$ cat src/rtl/mac_v2_pipe.sv
// mac_v2_pipe: three-stage pipelined multiply-accumulate for dot products.
// S1 registers operands, S2 registers the extended product, and S3 accumulates
// the product into a frame. Each completed frame is dumped to result with a
// one-cycle out_valid pulse. A frame length of zero selects running mode.
module mac_v2_pipe #(
  parameter int unsigned DW       = 8,
  parameter int unsigned AW       = 22,
  parameter int unsigned LW       = 8,
  parameter bit          SIGNED   = 1'b0,
  parameter bit          SATURATE = 1'b1
) (
  input  logic          clk,
  input  logic          rst,
  input  logic          clr,
  input  logic [LW-1:0] len,
  input  logic          in_valid,
  input  logic [DW-1:0] a,
  input  logic [DW-1:0] b,
  output logic          out_valid,
  output logic [AW-1:0] result,
  output logic          overflow
);

  if (AW < 2 * DW) begin : g_aw_check
    $error("mac_v2_pipe: AW must be at least 2*DW");
  end

  // Stage 1 state
  logic [DW-1:0] a_q, a_d, b_q, b_d;
  logic          v1_q, v1_d;

  // Stage 2 state
  logic signed [2*DW-1:0] prod_s;
  logic [2*DW-1:0]        prod_u;
  logic [AW-1:0]          p_q, p_d;
  logic                   v2_q, v2_d;

  // Stage 3 state
  logic [AW-1:0] acc_q, acc_d, result_q, result_d;
  logic [LW-1:0] cnt_q, cnt_d, len_l_q, len_l_d;
  logic          ovf_q, ovf_d, overflow_q, overflow_d, out_valid_q, out_valid_d;

  // Stage 3 datapath helpers
  logic [AW-1:0] base, sum_sat;
  logic [AW:0]   sum_w;
  logic [LW-1:0] len_eff;
  logic          this_ovf, running, last;

  // Stage 1: capture operands of an accepted term; clr drops the incoming term
  always_comb begin
    a_d  = a_q;
    b_d  = b_q;
    v1_d = in_valid & ~clr;
    if (in_valid) begin
      a_d = a;
      b_d = b;
    end
  end

  // Stage 2: full-width product, sign- or zero-extended to the accumulator width
  always_comb begin
    prod_u = {{DW{1'b0}}, a_q} * {{DW{1'b0}}, b_q};
    prod_s = $signed({{DW{a_q[DW-1]}}, a_q}) * $signed({{DW{b_q[DW-1]}}, b_q});
    if (SIGNED) begin
      p_d = AW'(prod_s);
    end else begin
      p_d = AW'(prod_u);
    end
    v2_d = v1_q & ~clr;
  end

  // Stage 3: accumulate, detect overflow, clamp or wrap, dump on frame end
  always_comb begin
    acc_d       = acc_q;
    cnt_d       = cnt_q;
    len_l_d     = len_l_q;
    ovf_d       = ovf_q;
    result_d    = result_q;
    overflow_d  = overflow_q;
    out_valid_d = 1'b0;

    // len is only sampled at frame start; mid-frame changes are ignored
    len_eff = (cnt_q == '0) ? len : len_l_q;
    running = (len_eff == '0);
    last    = (cnt_q == len_eff - LW'(1));
    // A new frame ignores the accumulator; running mode keeps summing
    base    = (cnt_q == '0 && !running) ? '0 : acc_q;

    if (SIGNED) begin
      sum_w    = {base[AW-1], base} + {p_q[AW-1], p_q};
      this_ovf = (base[AW-1] == p_q[AW-1]) && (sum_w[AW-1] != p_q[AW-1]);
    end else begin
      sum_w    = {1'b0, base} + {1'b0, p_q};
      this_ovf = sum_w[AW];
    end

    sum_sat = sum_w[AW-1:0];
    if (this_ovf && SATURATE) begin
      if (SIGNED) begin
        // Overflow direction follows the sign of the product
        sum_sat = p_q[AW-1] ? {1'b1, {(AW-1){1'b0}}} : {1'b0, {(AW-1){1'b1}}};
      end else begin
        sum_sat = '1;
      end
    end

    if (clr) begin
      acc_d      = '0;
      cnt_d      = '0;
      len_l_d    = '0;
      ovf_d      = 1'b0;
      result_d   = '0;
      overflow_d = 1'b0;
    end else if (v2_q) begin
      len_l_d = len_eff;
      if (running) begin
        acc_d       = sum_sat;
        result_d    = sum_sat;
        ovf_d       = ovf_q | this_ovf;
        overflow_d  = ovf_q | this_ovf;
        out_valid_d = 1'b1;
        cnt_d       = '0;
      end else if (last) begin
        result_d    = sum_sat;
        overflow_d  = ovf_q | this_ovf;
        out_valid_d = 1'b1;
        acc_d       = '0;
        cnt_d       = '0;
        ovf_d       = 1'b0;
      end else begin
        acc_d = sum_sat;
        cnt_d = cnt_q + LW'(1);
        ovf_d = ovf_q | this_ovf;
      end
    end
  end

  // State registers with asynchronous reset
  always_ff @(posedge clk or posedge rst) begin
    if (rst) begin
      a_q         <= '0;
      b_q         <= '0;
      v1_q        <= 1'b0;
      p_q         <= '0;
      v2_q        <= 1'b0;
      acc_q       <= '0;
      cnt_q       <= '0;
      len_l_q     <= '0;
      ovf_q       <= 1'b0;
      result_q    <= '0;
      overflow_q  <= 1'b0;
      out_valid_q <= 1'b0;
    end else begin
      a_q         <= a_d;
      b_q         <= b_d;
      v1_q        <= v1_d;
      p_q         <= p_d;
      v2_q        <= v2_d;
      acc_q       <= acc_d;
      cnt_q       <= cnt_d;
      len_l_q     <= len_l_d;
      ovf_q       <= ovf_d;
      result_q    <= result_d;
      overflow_q  <= overflow_d;
      out_valid_q <= out_valid_d;
    end
  end

  assign out_valid = out_valid_q;
  assign result    = result_q;
  assign overflow  = overflow_q;

endmodule
$ cat config.mk
export PLATFORM = ihp-sg13g2
export DESIGN_NAME = mac_v2_pipe
export DESIGN_NICKNAME = d
export VERILOG_FILES = /design/src/rtl/mac_v2_pipe.sv
export SDC_FILE = /design/constraint.sdc
export NUM_CORES = 1
export LEC_CHECK = 0
export ABC_CLOCK_PERIOD_IN_PS = 6240
export BUFFER_PORTS_ARGS = -buffer_cell sg13g2_buf_1
export CAP_MARGIN = 20
export CELL_PAD_IN_SITES_DETAIL_PLACEMENT = 1
export CELL_PAD_IN_SITES_GLOBAL_PLACEMENT = 1
export CORE_ASPECT_RATIO = 1.5
export CORE_MARGIN = 22
export CORE_UTILIZATION = 25
export CTS_CLUSTER_DIAMETER = 60
export DETAILED_ROUTE_END_ITERATION = 10
export PLACE_DENSITY = 0.5
export SKIP_CTS_REPAIR_TIMING = 1
export SYNTH_ARGS = -nofsm -noshare
export SYNTH_HDL_FRONTEND = slang
export SYNTH_SLANG_ARGS = --single-unit
$ cat constraint.sdc
create_clock -name clk -period 6.24 [get_ports clk]
set_input_delay 0.936 -clock clk [delete_from_list [all_inputs] [get_ports clk]]
set_output_delay 0.936 -clock clk [all_outputs]
set_load 0.01 [all_outputs]
Yosys cells after proc, flatten, opt, wreduce, memory -nomap -nowiden
Index checks and enable logic that the tools add are counted.
W data, S select, Z words.
{"block": "totals", "mem_bits_ro": 0, "ram_bits": 0, "regBits": 97, "latchBits": 0, "n_memories": 0}
{"block": "classes", "mux": 29, "n_addsub": 3, "n_reduce_logical": 7, "magnitude_cmp": 0, "n_eq_ne": 1, "shift": 0, "div": 0, "n_bitwise": 4, "n_mul": 1}
{"op": "$mux W22", "count": 10}
{"op": "$mux W8", "count": 7}
{"op": "$add A22 B16 Y23", "count": 1}
{"op": "$logic_not A8 Y1", "count": 2}
{"op": "$mul A8 B8 Y16", "count": 1}
{"op": "$mux W1", "count": 12}
{"op": "$add A8 B1 Y8 const B", "count": 1}
{"op": "$eq A8 B8 Y1", "count": 1}
{"op": "$sub A8 B1 Y8 const B", "count": 1}
{"op": "$reduce_bool A3 Y1", "count": 1}
{"op": "$and A1 B1 Y1", "count": 2}
{"op": "$reduce_and A2 Y1", "count": 1}
{"op": "$reduce_bool A2 Y1", "count": 1}
{"op": "$logic_and A1 B1 Y1", "count": 1}
{"op": "$logic_not A1 Y1", "count": 1}
{"op": "$not A1 Y1", "count": 1}
{"op": "$or A1 B1 Y1", "count": 1}

Depth between registers and ports, before layout
Gate-level depths: netlist (run 1).
{"block": "depth", "word_depth": 12, "ltp_mapped": 23, "mapped_depth_nobuf": 16}

Worst setup path before layout (run 1)
OpenSTA, ideal clock, no wires.
{"block": "synth_timing", "path_kind": "input -> register", "start": "input len[0]", "end": "register result_q[6], in the netlist result[6]", "setup_ns": 0.129, "setup_slack_ns": 3.249, "arrival_ns": 2.862, "t_required_ns": 6.111, "path_stages": 18, "n_path_buf": 5, "cell_sequence": "or4_1 > nand3b_1 > and2_1 > buf_1 > a21oi_1 > nand3_1 > o21ai_1 > nand4_1 > nand4_1 > buf_1 > and4_1 > buf_2 > and2_1 > buf_4 > buf_2 > nand2b_1 > nor2_1 > nor3_1"}
{"block": "synth_between", "elab_chain_cells": 11, "elab_cells_between_ends": 15, "classes_between": "2 x add/sub; 1 x eq/ne; 7 x mux; 5 x reduce/logical"}
{"element": "start, declared", "line_no": "15", "rtl": "input logic [LW-1:0] len,"}
{"element": "$mux W8 *", "line_no": "83", "rtl": "len_eff = (cnt_q == '0) ? len : len_l_q;"}
{"element": "$logic_not A8 Y1", "line_no": "84", "rtl": "running = (len_eff == '0);"}
{"element": "$logic_not A1 Y1", "line_no": "87", "rtl": "base = (cnt_q == '0 && !running) ? '0 : acc_q;"}
{"element": "$logic_and A1 B1 Y1", "line_no": "87"}
{"element": "$mux W22", "line_no": "87"}
{"element": "$add A22 B16 Y23", "line_no": "93", "rtl": "sum_w = {1'b0, base} + {1'b0, p_q};"}
{"element": "$mux W22", "line_no": "98", "rtl": "if (this_ovf && SATURATE) begin"}
{"element": "$mux W22", "line_no": "123", "rtl": "end else if (last) begin"}
{"element": "$mux W22", "line_no": "116", "rtl": "if (running) begin"}
{"element": "$mux W22", "line_no": "114", "rtl": "end else if (v2_q) begin"}
{"element": "$mux W22", "line_no": "107", "rtl": "if (clr) begin"}
{"element": "end signal, assigned", "line_no": "163", "rtl": "result_q <= result_d;"}
{"element": "end, declared", "line_no": "39", "rtl": "logic [AW-1:0] acc_q, acc_d, result_q, result_d;"}
Every way passes the cells marked *; elsewhere a longest branch is shown, timed or not. The select of a mux whose other input is x is not followed.
A chain may end at the register's enable or synchronous reset.

Worst setup path in the final report (run 1)
{"block": "layout_timing", "start": "input len[0]", "end": "register result_q[11], in the netlist result[11]"}
The elaborated chain is that of the path after synthesis.

==> reports/results.ini, run 1 <==
[synth]
yosys_warnings=1
synth.largest_area_cell=dfrbpq_1
synth-simple-area-share=0.260
synth_top_area_frac=0.324
synth_xor_area_frac=0.133
synth_compound_area_frac=0.176
synth_fp_nets=1138
ys_ff_latch=97
yosys.cell_types.count=31
syn_inst=1110
yosysSeqAreaShare=0.324
muxShareOfSynthArea=0.0311
synth_area_um2=14600
synth_area_leaders=dfrbpq_1 32%, xnor2_1 9.5%, nand2_1 8.2%
postSynthAreaPerCell_um2=13.2
synth_comb_area_leader=simple AND/OR/NAND/NOR gates

[pwr]
p_per_area_nw_per_um2=157
p_leak_nw=2620
ir_drop_mv=2.82
p_total_mw=2.44

[floorplanning]
coreArea_um2=58200
die_h_um=340
rows=78
die-area_um2=82300
boundaryPins=52
start_util=0.252
die_w_um=242
taps=0

[place]
place_hpwl_um=25600
gp_congestion=0.480
portBuffers=51
place_ws_ps=2540

[grt]
grt_pass1_vias=7756
grt_pass1_wl_um=50300
grt_max_degree=17
track_usage=0.0521
grt-ovfl-total=0
antenna_found_initial=0

[detailed_routing]
wl_per_cell_um=26.9
dr.pass1.iters=4
metal2_length_um=18600
num_vias=7236
ant_nets=0
drt_iter0_markers=285
wl_metal3_um=12700
wl_metal4_um=309
drc=0
via_per_inst=6.17
routed_wl_um=31600

[clock_tree]
cts_buffers=17
cts-root-buf=buf_16
h-tree-depth=4
tritoncts=built
cts_buffer_depth=2
cts.clk_slew.worst_paths_ps=30
clkLatencyLatePin_ps=230
clock_sinks=97

[setup_path]
worst_setup_path_start_kind=primary input
worst-setup-path-type=primary input to register
crit_arrival_ps=3550
crit_required_ps=6340
worstSetupEndpointType=register
path_max_fanout=8

[timing]
setup_viol=0
slew_headroom=0.847
finalClockSkew_ps=13.3
clock.fmax_mhz=290
drv_fanout=1
hold_viol=0
layout_setup_ws_ps=2790
layout_min_cycle_time_ps=3450
tightest_slew_ps=383
final_max_slew_viol_count=0
rsz0062_at_grt=no
min_period_over_period=0.553
fin_tns_setup_ps=0

[cells_and_area]
syn_to_final_growth_pct=5.91
final_cell_mix=166 x nand2_1, 121 x buf_1, 117 x o21ai_1
drive_above_1_share=0.0188
num_antenna_cells=0
nets=1188
nFillCells=4412
mostFrequentLayoutCell=nand2_1

[flow_run]
drv_cap=0

[outcome]
outcome=finished with violations
violations=fanout limit

[min_path]
hold_class=register to register

==> per-stage QoR <==
step	instance area, um2	hold WS [ps]	std cells	util
2_1_floorplan	14600	246	1110	-
3_3_place_gp	14700	260	1141	0.252
3_5_place_dp	14700	257	1141	0.252
4_1_cts	15500	258	1173	0.267
5_1_grt	15500	269	1173	0.267
6_report	15500	259	1173	0.267
==> sequential cells by signal (all words and copies together), names as in the netlist, 8 cells and up <==
name and count:
a_q 8, len_l_q 8, cnt_q 8, p_q 16, result 22, acc_q 22
b_q 8
==> cells by family after synthesis <==
logic type | count (synthesis)
AND/OR/NAND/NOR | 459
multiplexers | 24
flip-flops | 97
XOR/XNOR | 134
buffers and inverters | 133
AO/OA/AOI/OAI | 263
==> path summary, 6_finish.rpt <==
path,startpoint,end,slack (ps),depth (start not counted)
hold / removal,v1_q,v2_q,260,1
max in group asynchronous,rst,acc_q[1],4180,6
setup / recovery,len[0],result[11],2790,17
setup reg to reg,a_q[1],p_q[13],2870,17
min in group asynchronous,rst,result[13],1070,2
hold reg to reg,v1_q,v2_q,260,1
==> area by class of cell <==
type,count,area [um2],share of cell area
Multi-Input combinational cell,880,8800,0.567
Sequential cell,97,4750,0.306
Timing Repair Buffer,121,878,0.0566
Clock buffer,17,771,0.0497
Inverter,43,234,0.0151
Clock inverter,15,81.6,0.00526
==> synthesized netlist by cell type <==
cell type	instances
a221oi_1	15
inv_1	43
buf_2	13
nand3_1	26
a21oi_1	87
a22oi_1	24
and2_1	28
nor4_1	8
nor2_1	109
or2_1	13
buf_4	8
xnor2_1	96
nand2_1	166
and4_1	2
nor3_1	20
or3_1	6
buf_8	8
xor2_1	38
mux4_1	1
o21ai_1	117
or4_1	4
and3_1	8
nand4_1	12
dfrbpq_1	97
mux2_1	23
buf_1	61
a21o_1	20
nand2b_1	17
nand2_2	5
nor2b_1	30
nand3b_1	5
==> metal layers <==
metal   GRT usage  part of all wire
Metal3     0.0752              0.40
Metal5          0                 0
Metal4          0            0.0098
Metal2      0.140              0.59
==> power by group <==
part	total, mW	internal [mW]	switching, mW
Clock	0.612	0.400	0.209
Combinational	0.788	0.338	0.449
Sequential	1.04	0.963	0.0792
==> critical path, stage by stage <==
cell and delay, ps:
buf_1 90, or4_1 250, nand3b_1 200, and2_1 240
buf_1 190, a21oi_1 200, nand3_1 120, o21ai_1 120
nand4_1 160, nand4_1 140, and4_1 260, and2_1 170
buf_1 210, nor2_1 100, nor2_1 70, a21oi_1 40
nor2_1 60
(Power assumes the default switching activity.)
==> inputs of run 2 (changes only) <==
ABC_CLOCK_PERIOD_IN_PS = 3000   (was 6240)
PLACE_DENSITY = 0.52   (was 0.5)
clock period = 3 ns   (was 6.24 ns; I/O delays follow)
==> reports/results.ini, run 2 (synthesized netlist as in run 1, its figures left out) <==
[outcome]
violations=fanout limit
outcome=finished with violations

[timing]
slew_headroom=0.855
setup_viol=0
min_period_over_period=0.931
tightest_slew_ps=363
hold_viol=0
drv_fanout=1
final_max_slew_viol_count=0
layout_min_cycle_time_ps=2790
finalClockSkew_ps=6.58
clock.fmax_mhz=358

[floorplanning]
die-area_um2=82300
taps=0
start_util=0.252
rows=78
die_w_um=242
boundaryPins=52
die_h_um=340
coreArea_um2=58200

[place]
portBuffers=51
place_hpwl_um=25700
gp_congestion=0.486
dpl_cell_area_um2=14900
placed_cells=1177

[grt]
grt_pass1_wl_um=50200
grt-ovfl-total=0
grt_pass1_vias=7859
antenna_found_initial=0
grt_max_degree=17
track_usage=0.0511

[detailed_routing]
wl_metal4_um=367
num_vias=7495
via_per_inst=6.09
wl_metal3_um=13000
routed_wl_um=31700
ant_nets=0
dr.pass1.iters=4
drt_iter0_markers=279
metal2_length_um=18400
drc=0
wl_per_cell_um=25.8

[cells_and_area]
mostFrequentLayoutCell=nand2_1
fin_area_um2=16100
stdcell_count=1231
syn_to_final_growth_pct=9.66
nets=1246
num_antenna_cells=0
drive_above_1_share=0.0487
final_cell_mix=165 x nand2_1, 159 x buf_1, 117 x o21ai_1

[setup_path]
worst-setup-path-type=register to register
worst_setup_path_start_kind=register
crit_required_ps=3100
crit_arrival_ps=2900
worstSetupEndpointType=register
path_max_fanout=6

[min_path]
hold_class=register to register

[clock_tree]
clock_sinks=97
cts_buffers=17
h-tree-depth=4
cts.clk_slew.worst_paths_ps=30
cts_buffer_depth=2
tritoncts=built
clkLatencyLatePin_ps=220
cts-root-buf=buf_16

[pwr]
p_leak_nw=2580
ir_drop_mv=23.1
p_per_area_nw_per_um2=325

[flow_run]
drv_cap=0

## run 2: cell count changes in the layout (fill, tap and decap cells not counted), sizes merged
cell  before  now
buf      138  196
## run 2: per-layer routing
layer | share of wire | GRT usage | vias to the layer above
Metal5 | 0 | 0 | -
Metal4 | 0.012 | 0 | 0
Metal3 | 0.41 | 0.0757 | 61
Metal2 | 0.58 | 0.135 | 3412
Metal1 | - | - | 4022
## run 2: worst paths after layout
kind	start	end	slack, ps	cells after the start
worst min-delay path	v1_q	v2_q	270	1
worst min register to register	v1_q	v2_q	270	1
worst max register to register	a_q[1]	p_q[13]	210	20
min in group asynchronous	rst	p_q[13]	660	2
worst max-delay path	a_q[1]	p_q[13]	210	20
max in group asynchronous	rst	result[18]	1600	5
## run 2: worst max-delay path: stages, from the launching register on
cell	delay, ps
dfrbpq_1	190
buf_1	130
nand2_2	130
buf_1	110
a21oi_1	80
o21ai_1	90
xor2_1	110
buf_2	110
and2_1	100
a221oi_1	160
o21ai_1	90
xnor2_1	130
buf_1	100
nor2_1	40
or4_1	280
a22oi_1	100
nand3_1	120
buf_2	120
a221oi_1	230
xnor2_1	140
mux2_1	110
## run 2: power breakdown
| group | switching (mW) | total, mW | internal, mW |
|---|---|---|---|
| Combinational | 0.987 | 1.77 | 0.783 |
| Clock | 0.440 | 1.28 | 0.833 |
| Sequential | 0.163 | 2.17 | 2.01 |
| Total | 1.59 | 5.22 | 3.62 |
## run 2: final cells by class
type                       instances  area [um2]
clock buffer                      17         771
clock inverter                    15        81.6
fill                            4406       42100
inverter                          43         234
multi-input combinational        880        8860
sequential                        97        4760
timing repair buffer             179        1360
## run 2: metrics by stage
stage	hold slack (ps)	setup slack (ps)	utilization	power (mW)	setup TNS, ps
detailed placement	273	8.10	0.257	3.88	0
global placement	275	65.3	0.257	3.86	0
global route	299	-37.9	0.276	5.54	-52.1
floorplan	246	335	-	3.54	0
finish	274	208	0.276	5.22	0
CTS	286	-9.03	0.272	5.18	-9.03
==> inputs of run 3 (changes only) <==
ABC_AREA = 1   (was default)
PLACE_DENSITY = 0.53   (was 0.52)
REMOVE_ABC_BUFFERS = 1   (was default)
TNS_END_PERCENT = 30   (was default)
==> reports/results.ini, run 3 <==
[outcome]
outcome=finished with violations
violations=fanout limit

[grt]
grt_pass1_wl_um=39800
grt_max_degree=17
track_usage=0.0480
grt-ovfl-total=0
grt_pass1_vias=6249
antenna_found_initial=0

[setup_path]
cp_common_cell=nand2_2
worst-setup-path-type=register to register
crit_path_start=cnt_q[6]
worstSetupEndpointType=register
regToRegStartpoint=cnt_q[6]
worst_setup_path_start_kind=register
max_stage_delay_ps=200
crit_slowest_cell=dfrbpq_1
path_max_fanout=8
crit_arrival_ps=3150
crit_required_ps=3180

[synth]
synth_ff_type=dfrbpq_1
synth.largest_area_cell=dfrbpq_1
synth_compound_area_frac=0.0942
synth-simple-area-share=0.270
yosys_warnings=1
synth_area_leaders=dfrbpq_1 38%, nand2_1 12%, xnor2_1 8.9%
muxShareOfSynthArea=0.0233
ys_ff_latch=97
synth_comb_area_leader=simple AND/OR/NAND/NOR gates
yosys-top-cells-count=211 x nand2_1, 111 x inv_1, 97 x dfrbpq_1
synth_area_um2=12400
syn_inst=933
yosysMostFrequentCell=nand2_1
synth_xor_area_frac=0.153
yosysSeqAreaShare=0.382
yosys.cell_types.count=28
postSynthAreaPerCell_um2=13.3
synth_top_area_frac=0.382

[detailed_routing]
wl_per_cell_um=22.9
dr.pass1.iters=4
drc=0
metal2_length_um=15900
wl_metal4_um=168
via_per_inst=5.28
ant_nets=0
routed_wl_um=25600
wl_metal3_um=9580
num_vias=5903
drt_iter0_markers=142

[pwr]
p_total_mw=5.63
p_leak_nw=2140
ir_drop_mv=10.9
p_per_area_nw_per_um2=384

[floorplanning]
die_h_um=317
boundaryPins=52
start_util=0.251
rows=72
die-area_um2=71700
die_w_um=226
coreArea_um2=49500
taps=0

[clock_tree]
cts-root-buf=buf_8
tritoncts=built
cts_buffer_depth=2
h-tree-depth=4
cts_buffers=17
clock_sinks=97
clkLatencyLatePin_ps=320
cts.clk_slew.worst_paths_ps=30

[timing]
hold_viol=0
rsz0062_at_grt=yes
layout_min_cycle_time_ps=2970
tightest_slew_ps=395
drv_fanout=1
final_max_slew_viol_count=0
clock.fmax_mhz=337
slew_headroom=0.842
setup_viol=0
min_period_over_period=0.989
finalClockSkew_ps=38.6

[cells_and_area]
fin_area_um2=14700
num_antenna_cells=0
syn_to_final_growth_pct=18.0
nFillCells=3760
nets=1132
final_cell_mix=174 x nand2_1, 174 x buf_1, 125 x inv_1
drive_above_1_share=0.113

[min_path]
hold_class=register to register
hp-start=v1_q

[flow_run]
drv_cap=0

[place]
portBuffers=51
dpl_cell_area_um2=13100
gp_congestion=0.507
place_hpwl_um=20700

-- run 3: critical path, delay by kind of cell, from the launching register on --
| kind | cells | cell delay (ps) |
|---|---|---|
| AO/OA/AOI/OAI | 2 | 130 |
| buffers and inverters | 3 | 310 |
| flip-flops | 1 | 200 |
| AND/OR/NAND/NOR | 29 | 2210 |
-- run 3: logic make-up after synthesis --
| kind of cell | Yosys count |
|---|---|
| AOI/OAI and AO/OA | 126 |
| and+or+nand+nor | 413 |
| DFF | 97 |
| muxes | 16 |
| xor gates and xnor gates | 131 |
| buffers and inverters | 150 |
-- run 3: power breakdown --
group	internal, mW	switching (mW)
registers	2.04	0.0690
clock network	0.816	0.412
logic	1.03	1.27
-- run 3: cell type report --
class | instances | area, um2 | area share
Timing Repair Buffer | 191 | 1550 | 0.106
Multi-Input combinational cell | 686 | 6910 | 0.471
Sequential cell | 97 | 4780 | 0.325
Clock buffer | 17 | 749 | 0.0511
Clock inverter | 15 | 81.6 | 0.00556
Inverter | 111 | 606 | 0.0413
-- run 3: metal layers --
layer	part of all wire	GRT usage	vias to the layer above
Metal1	-	-	3330
Metal2	0.62	0.132	2529
Metal3	0.37	0.0670	44
Metal4	0.0066	0	0
Metal5	0	0	-
-- run 3: path summary, 6_finish.rpt --
check	end	slack, ps	cells past startpoint
max in group asynchronous	len_l_q[0]	1670	5
max reg2reg	result[6]	30	34
max	result[6]	30	34
min reg2reg	v2_q	290	1
min in group asynchronous	result[8]	560	2
min	v2_q	290	1
-- run 3: stage by stage --
| stage | util | worst slack [ps] | hold slack (ps) | TNS, ps | instances |
|---|---|---|---|---|---|
| 2_1_floorplan | - | -425 | 243 | -16980 | 894 |
| 3_3_place_gp | 0.265 | 94.7 | 265 | 0 | 1032 |
| 3_5_place_dp | 0.265 | 31.1 | 270 | 0 | 1032 |
| 4_1_cts | 0.281 | 15.6 | 274 | 0 | 1064 |
| 5_1_grt | 0.296 | -339 | 176 | -12490 | 1117 |
| 6_report | 0.296 | 31.6 | 287 | 0 | 1117 |
